**src/rtl/regfile_writeback_pkg.sv**
```systemverilog
// Shared CPU constants: register-file word and address widths, plus
// write-back buffer sizing helpers used by the buffer and the register file.
package regfile_writeback_pkg;

  localparam int CPU_BITS_DATA    = 32;
  localparam int CPU_BITS_ADDR    = 3;
  localparam int WB_DEPTH_DEFAULT = 4;

  // Pointer width for a buffer of the given depth (at least one bit).
  function automatic int ptr_bits(input int depth);
    return (depth > 1) ? $clog2(depth) : 1;
  endfunction

endpackage

```
**src/rtl/regfile_writeback_wb_fifo.sv**
```systemverilog
// In-order FIFO of {addr, data} write-back entries. Exposes every storage
// slot plus the head pointer and count so the parent can search for
// pending writes in age order.
module wb_fifo
  import regfile_writeback_pkg::*;
#(
  parameter int BITS_DATA = CPU_BITS_DATA,
  parameter int BITS_ADDR = CPU_BITS_ADDR,
  parameter int DEPTH     = WB_DEPTH_DEFAULT,
  localparam int PTR_W    = ptr_bits(DEPTH),
  localparam int CNT_W    = BITS_ADDR + 1
) (
  input  logic                 clk,
  input  logic                 rst_n,
  input  logic                 push,
  input  logic [BITS_ADDR-1:0] push_addr,
  input  logic [BITS_DATA-1:0] push_data,
  input  logic                 pop,
  output logic                 full,
  output logic                 empty,
  output logic [PTR_W-1:0]     head,
  output logic [CNT_W-1:0]     count,
  output logic [BITS_ADDR-1:0] ent_addr [DEPTH],
  output logic [BITS_DATA-1:0] ent_data [DEPTH]
);

  logic [PTR_W-1:0]     head_q, head_d;
  logic [PTR_W-1:0]     tail_q, tail_d;
  logic [CNT_W-1:0]     count_q, count_d;
  logic [BITS_ADDR-1:0] mem_addr_q [DEPTH];
  logic [BITS_ADDR-1:0] mem_addr_d [DEPTH];
  logic [BITS_DATA-1:0] mem_data_q [DEPTH];
  logic [BITS_DATA-1:0] mem_data_d [DEPTH];
  logic                 push_ok;
  logic                 pop_ok;

  // Advance a pointer, wrapping explicitly so non-full-range depths also work.
  function automatic logic [PTR_W-1:0] ptr_inc(input logic [PTR_W-1:0] p);
    return (p == PTR_W'(DEPTH - 1)) ? '0 : p + 1'b1;
  endfunction

  assign full    = (count_q == CNT_W'(DEPTH));
  assign empty   = (count_q == '0);
  assign push_ok = push && !full;
  assign pop_ok  = pop && !empty;

  // Pointer and occupancy update; push and pop together keep count steady.
  always_comb begin
    head_d  = head_q;
    tail_d  = tail_q;
    count_d = count_q;
    if (pop_ok) head_d = ptr_inc(head_q);
    if (push_ok) tail_d = ptr_inc(tail_q);
    if (push_ok && !pop_ok) begin
      count_d = count_q + 1'b1;
    end else if (!push_ok && pop_ok) begin
      count_d = count_q - 1'b1;
    end
  end

  // Storage update: a push writes the slot under the tail pointer.
  always_comb begin
    mem_addr_d = mem_addr_q;
    mem_data_d = mem_data_q;
    if (push_ok) begin
      mem_addr_d[tail_q] = push_addr;
      mem_data_d[tail_q] = push_data;
    end
  end

  // Control registers; reset empties the buffer, discarding any entries.
  always_ff @(posedge clk) begin
    if (!rst_n) begin
      head_q  <= '0;
      tail_q  <= '0;
      count_q <= '0;
    end else begin
      head_q  <= head_d;
      tail_q  <= tail_d;
      count_q <= count_d;
    end
  end

  // Storage needs no reset: slots are only observed while counted as occupied.
  always_ff @(posedge clk) begin
    mem_addr_q <= mem_addr_d;
    mem_data_q <= mem_data_d;
  end

  assign head     = head_q;
  assign count    = count_q;
  assign ent_addr = mem_addr_q;
  assign ent_data = mem_data_q;

endmodule

```
**src/rtl/regfile_writeback.sv**
```systemverilog
// Write-back buffer in front of the register file: queues results, drains
// the oldest one per cycle when allowed, and forwards the youngest pending
// value for two operand lookups.
module regfile_writeback
  import regfile_writeback_pkg::*;
#(
  parameter int BITS_DATA = CPU_BITS_DATA,
  parameter int BITS_ADDR = CPU_BITS_ADDR,
  parameter int DEPTH     = WB_DEPTH_DEFAULT
) (
  input  logic                 clk,
  input  logic                 rst_n,
  input  logic                 wb_valid,
  output logic                 wb_ready,
  input  logic [BITS_ADDR-1:0] wb_addr,
  input  logic [BITS_DATA-1:0] wb_data,
  input  logic                 drain_en,
  output logic                 rf_write_en,
  output logic [BITS_ADDR-1:0] rf_addr,
  output logic [BITS_DATA-1:0] rf_data,
  input  logic [BITS_ADDR-1:0] rd_addr1,
  input  logic [BITS_ADDR-1:0] rd_addr2,
  output logic                 fwd_hit1,
  output logic [BITS_DATA-1:0] fwd_data1,
  output logic                 fwd_hit2,
  output logic [BITS_DATA-1:0] fwd_data2,
  output logic [BITS_ADDR:0]   count
);

  localparam int PTR_W = ptr_bits(DEPTH);
  localparam int CNT_W = BITS_ADDR + 1;

  logic                 fifo_full;
  logic                 fifo_empty;
  logic                 push;
  logic                 pop;
  logic [PTR_W-1:0]     head;
  logic [BITS_ADDR-1:0] ent_addr [DEPTH];
  logic [BITS_DATA-1:0] ent_data [DEPTH];
  logic [PTR_W-1:0]     fwd_idx;

  // Ready and issue come only from registered occupancy, so a pop while full
  // cannot open the input in the same cycle.
  assign wb_ready    = !fifo_full;
  assign push        = wb_valid && wb_ready;
  assign rf_write_en = !fifo_empty && drain_en;
  assign pop         = rf_write_en;
  assign rf_addr     = fifo_empty ? '0 : ent_addr[head];
  assign rf_data     = fifo_empty ? '0 : ent_data[head];

  wb_fifo #(
    .BITS_DATA (BITS_DATA),
    .BITS_ADDR (BITS_ADDR),
    .DEPTH     (DEPTH)
  ) u_fifo (
    .clk       (clk),
    .rst_n     (rst_n),
    .push      (push),
    .push_addr (wb_addr),
    .push_data (wb_data),
    .pop       (pop),
    .full      (fifo_full),
    .empty     (fifo_empty),
    .head      (head),
    .count     (count),
    .ent_addr  (ent_addr),
    .ent_data  (ent_data)
  );

  // Walk occupied slots oldest to youngest so the last match is the youngest;
  // the entry being issued this cycle is still occupied and still forwards.
  always_comb begin
    fwd_hit1  = 1'b0;
    fwd_data1 = '0;
    fwd_hit2  = 1'b0;
    fwd_data2 = '0;
    fwd_idx   = '0;
    for (int i = 0; i < DEPTH; i++) begin
      fwd_idx = PTR_W'((int'(head) + i) % DEPTH);
      if (CNT_W'(i) < count) begin
        if (ent_addr[fwd_idx] == rd_addr1) begin
          fwd_hit1  = 1'b1;
          fwd_data1 = ent_data[fwd_idx];
        end
        if (ent_addr[fwd_idx] == rd_addr2) begin
          fwd_hit2  = 1'b1;
          fwd_data2 = ent_data[fwd_idx];
        end
      end
    end
  end

endmodule

```
**config.mk**
```make
export PLATFORM = ihp-sg13g2
export DESIGN_NAME = regfile_writeback
export DESIGN_NICKNAME = d
export VERILOG_FILES = /design/src/rtl/regfile_writeback_pkg.sv /design/src/rtl/regfile_writeback_wb_fifo.sv /design/src/rtl/regfile_writeback.sv
export SDC_FILE = /design/constraint.sdc
export NUM_CORES = 1
export LEC_CHECK = 0
export BUFFER_PORTS_ARGS = -buffer_cell sg13g2_buf_2
export CAP_MARGIN = 20
export CORE_UTILIZATION = 60
export CTS_BUF_LIST = sg13g2_buf_8
export DETAILED_ROUTE_END_ITERATION = 12
export PLACE_DENSITY = 0.82
export SLEW_MARGIN = 20
export SYNTH_ARGS = -nofsm -noshare
export SYNTH_HDL_FRONTEND = slang
export SYNTH_SLANG_ARGS = --single-unit
```
**constraint.sdc**
```tcl
create_clock -name clk -period 2.4 [get_ports clk]
set_clock_uncertainty 0.2 [all_clocks]
set_input_delay 0.48 -clock clk [delete_from_list [all_inputs] [get_ports clk]]
set_output_delay 0.48 -clock clk [all_outputs]
set_load 0.02 [all_outputs]
```
* Word level (Yosys, flattened, before mapping)
Cells that the tools add are included.
Cells by class: add/subtract/negate cells 7, multipliers 0, divide/modulo/power cells 0, magnitude comparators 10, equal/unequal tests 11, shift operators 0, mux-type cells 68, bitwise gates (word level) 5, reductions and logical operators 13
Operator list (count):
- 32-bit two-way mux | 26
- 32-bit binary-select mux with 2-bit select | 4
- 128-bit bitwise mux | 1
- 32-bit demux with 2-bit select | 1
- 3-bit two-way mux | 10
- 3-bit binary-select mux with 2-bit select | 4
- 3-bit equality test | 8
- 1-bit two-way mux | 16
- 3-bit >= comparator (second input constant) | 5
- 2-bit NOT with 3-bit output | 5
- 12-bit bitwise mux | 1
- 1-bit by 4-bit < comparator with 1-bit output (first input constant) | 2
- 2-bit by 4-bit < comparator with 1-bit output (first input constant) | 2
- 4-bit two-way mux | 2
- 1-bit logical AND | 7
- 2-bit by 1-bit adder with 2-bit output (second input constant) | 3
- 3-bit demux with 2-bit select | 1
- 2-bit adder (second input constant) | 2
- 4-bit by 1-bit adder with 4-bit output (second input constant) | 1
- 2-bit equality test (second input constant) | 2
- 4-bit by 3-bit equality test with 1-bit output (second input constant) | 1
- 1-bit zero test | 4
- 4-bit zero test | 1
- 2-bit two-way mux | 2
- other kinds (3) | 3
Word-level totals: register bits 148, bits in latches 0, RAM bits 0, ROM bits 0, input bits 45, output and inout bits 107, logic and storage cells 125, memories kept 0

* Depth between registers and ports, before layout
Gate-level depths: netlist (run 1).
word-level depth 13, gate-level depth with buffers 10, mapped depth without buffers 6

* Hierarchy
From an unflattened synthesis (run 1), not the netlist that was laid out.
Second synthesis, totals: cells, all modules 1084, area total of the unflattened synthesis 23512.8 um^2
By module, submodules not included:
- regfile_writeback | instances 1, cells an instance 729, area each 12865.9 um^2, sequential area each 0.0 um^2
- wb_fifo | instances 1, cells an instance 355, area each 10646.9 um^2, sequential area each 7250.3 um^2

* Worst setup path after synthesis (run 1)
OpenSTA, ideal clock, no wires.
kind input to output, start in rd_addr1[0], end out fwd_data1[31], data arrival time 1.392 ns, data required time 1.720 ns, slack 0.328 ns, cell stages on the path 7, path buffers 3, cell sequence buf_2 -> xor2_1 -> or4_1 -> buf_8 -> buf_16 -> a221oi_1 -> o21ai_1
Between the ends: word-level cells in the longest chain between the ends 9, elaborated cells between the ends (all ways) 12, those cells by class eq/ne: 4; mux: 8
RTL lines:
- start, declared | RTL line regfile_writeback.sv:21 | input logic [BITS_ADDR-1:0] rd_addr1,
- 3-bit equality test | RTL line regfile_writeback.sv:81 | if (ent_addr[fwd_idx] == rd_addr1) begin
- 32-bit two-way mux | RTL line regfile_writeback.sv:81
- 32-bit two-way mux | RTL line regfile_writeback.sv:80 | if (CNT_W'(i) < count) begin
- 32-bit two-way mux | RTL line regfile_writeback.sv:81
- 32-bit two-way mux | RTL line regfile_writeback.sv:80
- 32-bit two-way mux | RTL line regfile_writeback.sv:81
- 32-bit two-way mux | RTL line regfile_writeback.sv:80
- 32-bit two-way mux | RTL line regfile_writeback.sv:81
- 32-bit two-way mux (*) | RTL line regfile_writeback.sv:80
- end, declared | RTL line regfile_writeback.sv:24 | output logic [BITS_DATA-1:0] fwd_data1,
Every way passes the cells marked *; elsewhere a longest branch is shown, timed or not.

* Worst setup path in the final report (run 1)
start reg u_fifo.head_q[0] (netlist: u_fifo.head[0]), end out fwd_data2[22]
Between the ends: word-level cells in the longest chain between the ends 13, elaborated cells between the ends (all ways) 43, those cells by class add/sub: 3; eq/ne: 4; mux: 32; bitwise: 4
RTL lines:
- start, declared | RTL line regfile_writeback_wb_fifo.sv:27 | logic [PTR_W-1:0] head_q, head_d;
- start signal, assigned | RTL line regfile_writeback_wb_fifo.sv:74 | head_q <= '0;
- start signal, assigned | RTL line regfile_writeback_wb_fifo.sv:78 | head_q <= head_d;
- parallel branches: the longest is 12 deep, another holds 2-bit by 1-bit adder with 2-bit output
- 32-bit two-way mux (*) | RTL line regfile_writeback.sv:80
- end, declared | RTL line regfile_writeback.sv:26 | output logic [BITS_DATA-1:0] fwd_data2,
Mark *: on every way between the ends. The select of a mux whose other input is x is not followed.

==> implementation parameters, run 1 <==
Parameter                              Value

Run status
  Outcome ... complete, but fails checks
  Violated checks ... fanout limit, setup timing

Power and ir drop
  Proportion of power drawn by the clock network ... approximately 15%
  Switching Share ... approximately 36%
  Internal power contribution ... between 10 and 15 mW
  PD cells ... 600 nW/µm²
  Sequential share of power ... around 34%
  P_sw ... about 5.8 mW
  Worst VDD drop ... about 0.010 V
  Total power consumption of the routed design ... approximately 16 mW
  Static power due to leakage ... 813 nW
  Share of total power in combinational logic ... ~50%

Die
  Overall die height ... roughly 230 µm
  Floorplan Core Area ... 36,100 µm²
  Full die area ... between 50,000 and 60,000 µm²
  Starting utilization of the core area ... about three fifths
  Number of ports placed on the die boundary ... 152
  Die outline width ... around 230 µm
  Count of inserted tapcells ... 0
  Number of rows in the core area ... 50

Drt
  Detail-routed net length per standard cell ... around 34 µm
  Detailed Route Iter0 Violations ... approximately 930
  Number of optimization iterations in the first detailed-route pass ... 5
  Routed vias ... around 12k
  Number of vias per cell after detailed routing ... 7.16
  DRC viols ... 0
  DRT Wirelength ... approximately 55,000 µm
  Post-route antenna net violation count ... 0

Setup path
  Cell class contributing the biggest share of worst-path delay ... buffers and inverters
  Crit end category ... output pin
  Element type at the critical path start ... flop
  Worst setup startpoint ... u_fifo.head[0]
  Reg2reg end ... u_fifo.ent_data[75]
  Longest individual stage delay on the worst path ... around 0.32 ns
  Highest-delay cell along the critical path ... sg13g2_or4_1
  Number of buffers and inverters on the critical path ... 4
  Startpoint of the worst-slack reg-to-reg timing path ... u_fifo.count[0]
  Worst Path Arrival ... 2.06 ns
  Most repeated library cell on the critical path ... sg13g2_buf_8
  Worst R2R Path Depth ... 7
  Worst-path maximum fanout ... 8
  Reg2reg setup slack ... 0.44 ns
  Critical path, cell by cell ... buf_8 > mux4_1 > xor2_1 > or4_1 > buf_8 > buf_16 > a221oi_1 > o21ai_1 > buf_2
  Worst Path Required ... 1.72 ns
  Startpoint-to-endpoint class of the critical path ... reg -> out

Timing
  Setup repair after global routing missed its margin ... true
  Final number of setup-violating endpoints ... 66
  Min Tclk post-route ... approximately 2.7 ns
  Worst slew slack as a fraction of its limit ... 83.1%
  Final number of max-transition violations ... 0
  Slew of the pin with the lowest slew margin ... between 0.4 and 0.5 ns
  Final Worst Setup Slack ... -0.337 ns
  Final cycle utilization of the critical path ... 114%
  Highest attainable clock frequency ... about 370 MHz
  Summed negative setup slack over all endpoints ... -13.86 ns
  Number of max-fanout violations in the final report ... 1
  Count of final hold-check violations ... 0

Logic synthesis
  Synth Area per Inst ... 18.8 µm²
  Most frequent cells after synthesis ... 235 x sg13g2_mux2_1, 148 x sg13g2_dfrbpq_1, 133 x sg13g2_nand2_1
  Flops & latches, synth ... between 100 and 150
  Proportion of synthesized chip area in sequential cells ... 32.9%
  Most frequently used flop master after synthesis ... sg13g2_dfrbpq_1
  Area of the mapped netlist ... between 20,000 and 25,000 µm²
  Most frequently used cell type in the post-synthesis netlist ... sg13g2_mux2_1
  Top-area cell type share of the netlist area ... 32.9%
  Synth cell types ... 32
  Post-synthesis cell type with the largest combined area ... sg13g2_dfrbpq_1
  Top post-synthesis cells by area ... sg13g2_dfrbpq_1 33%, sg13g2_mux2_1 19%, sg13g2_mux4_1 13%
  Total of warnings raised by yosys ... 1
  Gate Count Post-Synth ... about 1.2k

Worst hold path
  Start point of the worst hold path ... u_fifo.tail_q[1]
  Hold Crit Endpoint ... u_fifo.tail_q[1]
  Class of the tightest hold or removal check ... reg -> reg
  Hold Path Stages ... 2

Global routing
  Congestion Overflow GR ... 0
  Via count of the first global-routing pass ... ~11k
  Total GRT Usage ... 13.4%
  Number of antenna violations at the first check in global routing ... 0
  Pin count of the biggest net entering global routing ... 17
  First-pass GRT wire length ... around 80,000 µm

Final layout
  Layout area overhead ... 21.4%
  Final layout net count ... 1,661
  Fillcell total ... 1,439
  Antenna fix cells ... 0
  Fraction of layout instances using a drive strength above 1 ... 22.3%

Clock tree
  Insertion delay of the later-clocked pin in the worst-skew pair ... about 0.31 ns
  Number of H-tree branching levels ... 5
  Clock slew at reported path FFs ... approximately 0.030 ns
  TritonCTS clock tree ... done
  Max Buffers Root-to-Sink ... 3
  TritonCTS Buffers ... 49
  Clock root cell ... sg13g2_buf_8
  Num Clock Sinks ... between 100 and 150

Placement
  Post-Place Worst Slack ... -0.0254 ns
  Count of port buffers added during placement ... about 150
  Post-DP HPWL ... between 30,000 and 40,000 µm
  Routability-driven placement congestion ratio ... between 0.5 and 0.6

Run
  Maximum capacitance violations ... 0
worst max path at each step:
stage	depth (start not counted)	endpoint	slack, ns
after floorplan	7	fwd_data1[31]	0.33
after global placement	10	fwd_data1[22]	-0.01
after detailed placement	10	fwd_data2[15]	-0.03
after CTS	9	fwd_data1[22]	-0.21
after global routing	10	fwd_data2[22]	-0.45
final	9	fwd_data2[22]	-0.34
area by class of cell:
cell class	count	area (µm²)	area share, %
Clock inverter	12	65.3	0.244
Inverter	37	201	0.753
Multi-Input combinational cell	847	12800	47.9
Clock buffer	49	1160	4.32
Timing Repair Buffer	385	4180	15.7
Sequential cell	148	7250	27.1
Tie cell	148	1070	4.02
metrics by stage:
stage	utilization [%]	cell area, µm²	hold slack [ns]	instances
3_5_place_dp	67.6	24400	0.127	1545
5_1_grt	74.0	26700	0.152	1626
6_report	74.0	26700	0.143	1626
2_1_floorplan	-	23100	0.107	1321
4_1_cts	72.4	26100	0.134	1619
3_3_place_gp	67.6	24400	0.121	1545
power groups by stage:
stage | Combinational [mW] | Sequential, mW | Clock (mW)
after floorplan | 5.72 | 5.19 | 0
after global placement | 7.37 | 5.37 | 0
after detailed placement | 7.52 | 5.44 | 0
after CTS | 7.75 | 5.42 | 2.33
after global routing | 8.69 | 5.57 | 2.46
final | 8.23 | 5.46 | 2.35
kinds of logic (layout without fill, tap and decap cells):
kind of cell | after synthesis | in the layout | synth area share (%)
other | 1 | 148 | 0.0330
flip-flops | 148 | 148 | 32.9
buffers and inverters | 178 | 483 | 10.3
AO/OA/AOI/OAI | 232 | 232 | 11.2
multiplexers | 312 | 312 | 32.6
XOR/XNOR | 28 | 28 | 1.85
AND/OR/NAND/NOR | 275 | 275 | 11.1
layout by cell type (no fill, tap or decap), types with 64 or more instances in the layout:
master           instances
sg13g2_nand2_1         131
sg13g2_mux2_1          235
sg13g2_tiehi           148
sg13g2_a221oi_1         64
sg13g2_buf_1           108
sg13g2_o21ai_1         128
sg13g2_dfrbpq_1        146
sg13g2_buf_8            82
sg13g2_mux4_1           76
sg13g2_buf_2           203
metal layers:
metal   GRT usage, %  up-vias  wire, µm
Metal1             -     5370         -
Metal2          34.1     5436     27000
Metal3          20.1      795     22700
Metal4         0.956       34      4840
Metal5        0.0610        -       231
what timing repair did:
| item | 4_1_cts | 5_1_grt |
|---|---|---|
| pin swaps | 93 | 56 |
| endpoints found under the hold margin | 0 | 0 |
| resized for setup | 66 | 72 |
| setup buffers | 13 | 8 |
| endpoints found under the setup margin | 66 | 66 |
| hold buffers | 0 | 0 |
worst min-delay path, stage by stage (launching register included):
cell	delay, ns
sg13g2_dfrbpq_1	0.20
sg13g2_nand2_1	0.05
sg13g2_a21oi_1	0.05
flip-flops by register name, indices dropped and copies added, names as in the netlist:
register	count
u_fifo.tail_q	2
u_fifo.count	4
u_fifo.ent_addr	12
u_fifo.head	2
u_fifo.ent_data	128
Power figures use the tool's default switching activity.
==> inputs of run 2 (changes only) <==
Settings changed: BUFFER_PORTS_ARGS -buffer_cell sg13g2_buf_2 to -buffer_cell sg13g2_buf_4, CELL_PAD_IN_SITES_DETAIL_PLACEMENT set to 1, CELL_PAD_IN_SITES_GLOBAL_PLACEMENT set to 1, CORE_UTILIZATION 60 to 51, PLACE_DENSITY 0.82 to unset, PLACE_DENSITY_LB_ADDON set to 0.1.
==> run 2 against run 1 <==
- combinational power is 18% higher
- first-iteration DRC count is 6.1% higher
- non-clock buffer count is 46 higher
- wire length is 20% higher
- critical endpoint is now fwd_data1[26]
- the run still ends with fanout limit, setup timing unresolved
- final cell count is 2.8% higher
- global-route usage is 0.46 points higher
- die area is 15% higher
- core utilization is 5.8 points lower
- clock power is 3% higher
- critical path type unchanged
- sequential power hardly changed
- fmax is 0.72% lower
==> implementation parameters, run 2 (synthesis gave the netlist of run 1 again) <==
Parameter                              Value

Die
  Overall die height ... 243 µm
  Number of rows in the core area ... between 50 and 60
  Floorplan Core Area ... ~42,000 µm²
  Full die area ... approximately 60,000 µm²
  Count of inserted tapcells ... 0
  Die outline width ... around 240 µm
  Starting utilization of the core area ... between 50% and 60%
  Number of ports placed on the die boundary ... between 150 and 200

Final layout
  Utilization after layout ... roughly 68%
  Most frequent cells in the layout ... 235 x sg13g2_mux2_1, 190 x sg13g2_buf_4, 148 x sg13g2_tiehi
  Fraction of layout instances using a drive strength above 1 ... a little over a quarter
  Final layout net count ... 1,707
  Post-route cell area ... 28,900 µm²
  Antenna fix cells ... 0
  Layout area overhead ... 31.2%
  Max FFs per register ... about 130
  Most common cell after layout, fill and taps aside ... sg13g2_mux2_1
  Fillcell total ... 2,519

Timing
  Highest attainable clock frequency ... around 360 MHz
  Final Worst Setup Slack ... -0.357 ns
  Count of final hold-check violations ... 0
  Setup repair after global routing missed its margin ... true
  Final number of setup-violating endpoints ... 66
  Final number of max-transition violations ... 0
  Slew of the pin with the lowest slew margin ... between 0.4 and 0.5 ns
  Number of max-fanout violations in the final report ... 1
  Worst slew slack as a fraction of its limit ... 80.9%
  Tightest hold margin ... between 0.1 and 0.15 ns
  Final cycle utilization of the critical path ... 115%
  Min Tclk post-route ... around 2.8 ns

Setup path
  Worst Path Arrival ... roughly 2.1 ns
  Cell class contributing the biggest share of worst-path delay ... buffers and inverters
  Longest individual stage delay on the worst path ... 0.31 ns
  Worst-path maximum fanout ... 5
  Crit end category ... output pin
  Critical path, cell by cell ... buf_8 > mux4_1 > xor2_1 > or4_1 > buf_8 > buf_8 > a221oi_1 > o21ai_1 > buf_4
  Number of buffers and inverters on the critical path ... 4
  Reg2reg setup slack ... around 0.22 ns
  Element type at the critical path start ... flop
  Highest-delay cell along the critical path ... sg13g2_or4_1
  Startpoint-to-endpoint class of the critical path ... reg -> out
  Reg2reg end ... u_fifo.ent_addr[6]
  Most repeated library cell on the critical path ... sg13g2_buf_8
  Startpoint of the worst-slack reg-to-reg timing path ... u_fifo.count[0]
  Worst R2R Path Depth ... 7
  Worst Path Required ... roughly 1.7 ns

Power and ir drop
  Sequential share of power ... 31.1%
  Switching Share ... approximately 37%
  Total power consumption of the routed design ... 17.6 mW
  PD cells ... around 600 nW/µm²
  Share of total power in combinational logic ... about 55%
  P_sw ... 6.49 mW
  Static power due to leakage ... between 900 and 1000 nW
  Proportion of power drawn by the clock network ... between 10% and 20%
  Internal power contribution ... about 11 mW
  Worst VDD drop ... around 0.015 V

Clock tree
  Max Buffers Root-to-Sink ... 3
  Num Clock Sinks ... ~150
  Number of H-tree branching levels ... 5
  TritonCTS Buffers ... 49
  TritonCTS clock tree ... done
  Clock slew at reported path FFs ... 0.03 ns
  Clock root cell ... sg13g2_buf_8
  Insertion delay of the later-clocked pin in the worst-skew pair ... 0.31 ns

Worst hold path
  Hold Crit Endpoint ... u_fifo.ent_data[20]
  Start point of the worst hold path ... u_fifo.ent_data[20]
  Hold Path Stages ... 1
  Class of the tightest hold or removal check ... reg -> reg

Drt
  Routed length on Metal4 ... around 4800 µm
  Number of optimization iterations in the first detailed-route pass ... 5
  Number of vias per cell after detailed routing ... just over 7
  Post-route antenna net violation count ... 0
  Length of routed wiring on Metal2 ... 33,400 µm
  Detail-routed net length per standard cell ... 39.3 µm
  Detailed Route Iter0 Violations ... 991
  Routed vias ... between 10k and 15k
  Top routing layer used ... Metal5
  DRT Wirelength ... roughly 66,000 µm
  DRC viols ... 0
  Total length of routed Metal3 wires ... 27,400 µm

Global routing
  Pin count of the biggest net entering global routing ... 17
  Number of antenna violations at the first check in global routing ... 0
  Total GRT Usage ... ~14%
  Via count of the first global-routing pass ... 11.9k
  First-pass GRT wire length ... approximately 94,000 µm
  Congestion Overflow GR ... 0

Run status
  Violated checks ... fanout limit, setup timing
  Outcome ... complete, but fails checks

Placement
  Routability-driven placement congestion ratio ... between 0.5 and 0.6
  Count of port buffers added during placement ... about 150
  Placed inst area ... approximately 26,000 µm²
  Post-DP HPWL ... around 46,000 µm
  Post-Place Worst Slack ... -0.141 ns

Run
  Maximum capacitance violations ... 0
==> run 2: power by group through the flow <==
stage	sequential, mW	clock, mW	combinational (mW)
after floorplan	5.19	0	5.72
after detailed placement	5.49	0	8.20
after global routing	5.60	2.54	10.2
final	5.49	2.43	9.71
after CTS	5.46	2.41	8.89
after global placement	5.41	0	8.02
==> run 2: layer usage <==
metal	global-route usage, %	vias up
Metal5	0	-
Metal4	1.02	26
Metal3	20.8	659
Metal2	35.2	5795
Metal1	-	5445
==> run 2: layout make-up <==
cell class              count  area, µm²  share of cell area, %
inverters                  37        201                  0.697
clock buffers              49       1160                   4.00
repair buffers            431       6130                   21.2
tie cells                 148       1070                   3.72
clock inverters            12       65.3                  0.226
multi-input cells         847      13000                   45.0
flip-flops and latches    148       7250                   25.1
==> run 2: repair_timing <==
action,in CTS,in global routing
gates resized for setup,151,77
endpoints found under the setup margin,66,66
setup buffers,33,19
hold buffers,0,0
pin swaps,105,86
==> run 2: how the worst max path moves through the flow <==
stage	from	to	slack, ns	depth (start not counted)
final	u_fifo.head[0]	fwd_data1[26]	-0.36	9
after global routing	u_fifo.head[0]	fwd_data1[26]	-0.45	9
after CTS	u_fifo.head[0]	fwd_data1[15]	-0.24	9
after detailed placement	u_fifo.head[0]	fwd_data1[24]	-0.14	11
after global placement	u_fifo.head[0]	fwd_data1[16]	-0.05	10
after floorplan	rd_addr1[0]	fwd_data1[31]	0.33	7
==> run 2: worst register-to-register path, stage by stage, from the launching register on <==
cell	delay [ns]
sg13g2_dfrbpq_1	0.20
sg13g2_buf_1	0.15
sg13g2_nor3_1	0.20
sg13g2_a21oi_1	0.26
sg13g2_nand2_1	0.11
sg13g2_or2_1	0.31
sg13g2_buf_1	0.37
sg13g2_mux2_1	0.25
==> run 2: metrics by stage <==
step | instances | setup TNS [ns]
2_1_floorplan | 1321 | 0
3_3_place_gp | 1559 | -0.0992
3_5_place_dp | 1561 | -1.60
4_1_cts | 1655 | -12.30
5_1_grt | 1672 | -23.63
6_report | 1672 | -15.97
==> inputs of run 3 (changes only) <==
Settings changed: CORE_UTILIZATION 51 to 39.
==> run 3 against run 2 <==
- the flow still finishes with violations (fanout limit, setup timing)
- combinational power down 1%
- wire length is 6.4% lower
- die area up 26%
- register-to-register slack gained 0.13 ns
- total power down 1.4%
- setup slack improved by 0.12 ns
- core utilization down 16 points
==> implementation parameters, run 3 (synthesis gave the netlist of run 1 again) <==
Parameter                              Value

Final layout
  Final layout net count ... roughly 1.7k
  Area of the multi-input gates ... 13,100 µm²
  Fraction of layout instances using a drive strength above 1 ... between 20% and 30%
  Fillcell total ... approximately 3.5k
  Sequential standard cell area ... roughly 7300 µm²
  Most common cell after layout, fill and taps aside ... sg13g2_mux2_1
  Most frequent cells in the layout ... 235 x sg13g2_mux2_1, 192 x sg13g2_buf_4, 148 x sg13g2_tiehi
  Layout area overhead ... 32.1%
  Antenna fix cells ... 0
  Max FFs per register ... ~130

Setup path
  Worst Path Arrival ... about 2.0 ns
  Worst-path maximum fanout ... 8
  Critical path, cell by cell ... buf_8 > buf_1 > mux4_1 > xor2_1 > buf_8 > buf_8 > buf_2 > nor4_2 > a221oi_1 > o21ai_1 > buf_4
  Longest individual stage delay on the worst path ... between 0.2 and 0.3 ns
  Most repeated library cell on the critical path ... sg13g2_buf_8
  Highest-delay cell along the critical path ... sg13g2_mux4_1
  Startpoint-to-endpoint class of the critical path ... reg -> out
  Worst Path Required ... ~1.7 ns
  Element type at the critical path start ... flop
  Crit end category ... output pin

Drt
  Number of optimization iterations in the first detailed-route pass ... 5
  DRT Wirelength ... 61,500 µm
  Detailed Route Iter0 Violations ... just under 700
  Detail-routed net length per standard cell ... roughly 37 µm
  Routed vias ... 11.1k
  Number of vias per cell after detailed routing ... 6.62
  Post-route antenna net violation count ... 0
  DRC viols ... 0

Power and ir drop
  P_sw ... 6.17 mW
  Internal power contribution ... 11.2 mW
  Worst VDD drop ... approximately 0.0074 V
  Proportion of power drawn by the clock network ... between 10% and 20%
  Switching Share ... between 30% and 40%
  Share of total power in combinational logic ... 55.1%
  Static power due to leakage ... 1740 nW
  PD cells ... roughly 600 nW/µm²
  Sequential share of power ... between 30% and 40%

Timing
  Min Tclk post-route ... between 2 and 3 ns
  Final cycle utilization of the critical path ... 110%
  Final number of setup-violating endpoints ... 65
  Count of final hold-check violations ... 0
  Worst slew slack as a fraction of its limit ... a little under 90%
  Final number of max-transition violations ... 0
  Highest attainable clock frequency ... ~380 MHz
  Final Worst Setup Slack ... -0.237 ns
  Slew of the pin with the lowest slew margin ... roughly 0.33 ns
  Number of max-fanout violations in the final report ... 1
  Setup repair after global routing missed its margin ... true
  Summed negative setup slack over all endpoints ... -11.16 ns

Die
  Full die area ... roughly 74,000 µm²
  Count of inserted tapcells ... 0
  Number of rows in the core area ... 62
  Starting utilization of the core area ... about two fifths
  Overall die height ... 273 µm
  Number of ports placed on the die boundary ... roughly 150
  Die outline width ... between 200 and 300 µm
  Floorplan Core Area ... around 56,000 µm²

Placement
  Routability-driven placement congestion ratio ... roughly 0.51
  Post-DP HPWL ... between 40,000 and 50,000 µm
  Post-Place Worst Slack ... -0.0278 ns
  Count of port buffers added during placement ... about 150

Global routing
  Congestion Overflow GR ... 0
  Pin count of the biggest net entering global routing ... 17
  First-pass GRT wire length ... between 90,000 and 100,000 µm
  Via count of the first global-routing pass ... 11.8k
  Number of antenna violations at the first check in global routing ... 0
  Total GRT Usage ... about 11%

Clock tree
  CTS Hold Bufs ... 0
  Num Clock Sinks ... ~150
  Clock root cell ... sg13g2_buf_8
  Max Buffers Root-to-Sink ... 3
  Clock slew at reported path FFs ... 0.03 ns
  Insertion delay of the later-clocked pin in the worst-skew pair ... around 0.31 ns
  Number of H-tree branching levels ... 5
  TritonCTS Buffers ... between 40 and 50
  TritonCTS clock tree ... done

Run
  Maximum capacitance violations ... 0

Worst hold path
  Class of the tightest hold or removal check ... reg -> reg

Run status
  Outcome ... complete, but fails checks
  Violated checks ... fanout limit, setup timing
[run 3: changes by cell type in the layout (fill, tap and decap cells not counted), sizes merged]
cell / change
buf: +1
[run 3: area by class of cell]
class,instances,share of cell area [%]
multi-input cells,847,45.0
flip-flops and latches,148,24.9
repair buffers,432,21.5
clock buffers,49,3.97
tie cells,148,3.69
inverters,37,0.692
clock inverters,12,0.225
[run 3: path summary, 6_finish.rpt]
check | slack [ns] | cells after the start | start | end
worst min register to register | 0.14 | 1 | u_fifo.ent_data[10] | u_fifo.ent_data[10]
worst max-delay path | -0.24 | 11 | u_fifo.head[0] | fwd_data1[27]
worst max register to register | 0.35 | 7 | u_fifo.count[1] | u_fifo.ent_data[83]
worst min-delay path | 0.14 | 1 | u_fifo.ent_data[10] | u_fifo.ent_data[10]
[run 3: timing repair]
action                     CTS  global route
resized for setup          116            69
pin swaps                  111            87
setup buffers               20            14
setup endpoints to repair   69            66
[run 3: per-layer routing]
| layer | wire [µm] | global-route usage [%] | vias to the layer above |
|---|---|---|---|
| Metal4 | 2390 | 0.329 | 4 |
| Metal5 | 36 | 0 | - |
| Metal1 | - | - | 5451 |
| Metal3 | 28400 | 18.0 | 336 |
| Metal2 | 30700 | 25.1 | 5289 |
[run 3: power by group through the flow]
stage | combinational [mW] | clock (mW) | sequential, mW
floorplan | 5.72 | 0 | 5.19
global placement | 8.51 | 0 | 5.41
detailed placement | 8.61 | 0 | 5.46
CTS | 9.15 | 2.40 | 5.44
global route | 10.2 | 2.52 | 5.56
finish | 9.58 | 2.37 | 5.44
[run 3: through the flow]
step / utilization, % / power, mW / hold slack, ns / cells / area [µm²]
floorplan: - / 10.9 / 0.107 / 1321 / 23100
global placement: 47.3 / 13.9 / 0.129 / 1582 / 26300
detailed placement: 47.3 / 14.1 / 0.138 / 1582 / 26300
CTS: 51.2 / 17.0 / 0.143 / 1662 / 28400
global route: 52.3 / 18.3 / 0.138 / 1673 / 29100
finish: 52.3 / 17.4 / 0.143 / 1673 / 29100
[run 3: worst max-delay path, delay by kind of cell (launching register included)]
family          cells  cell delay (ns)
buf+inv             6             0.62
mux                 1             0.27
compound gates      2             0.26
flops               1             0.21
xor+xnor            1             0.15
simple gates        1             0.14
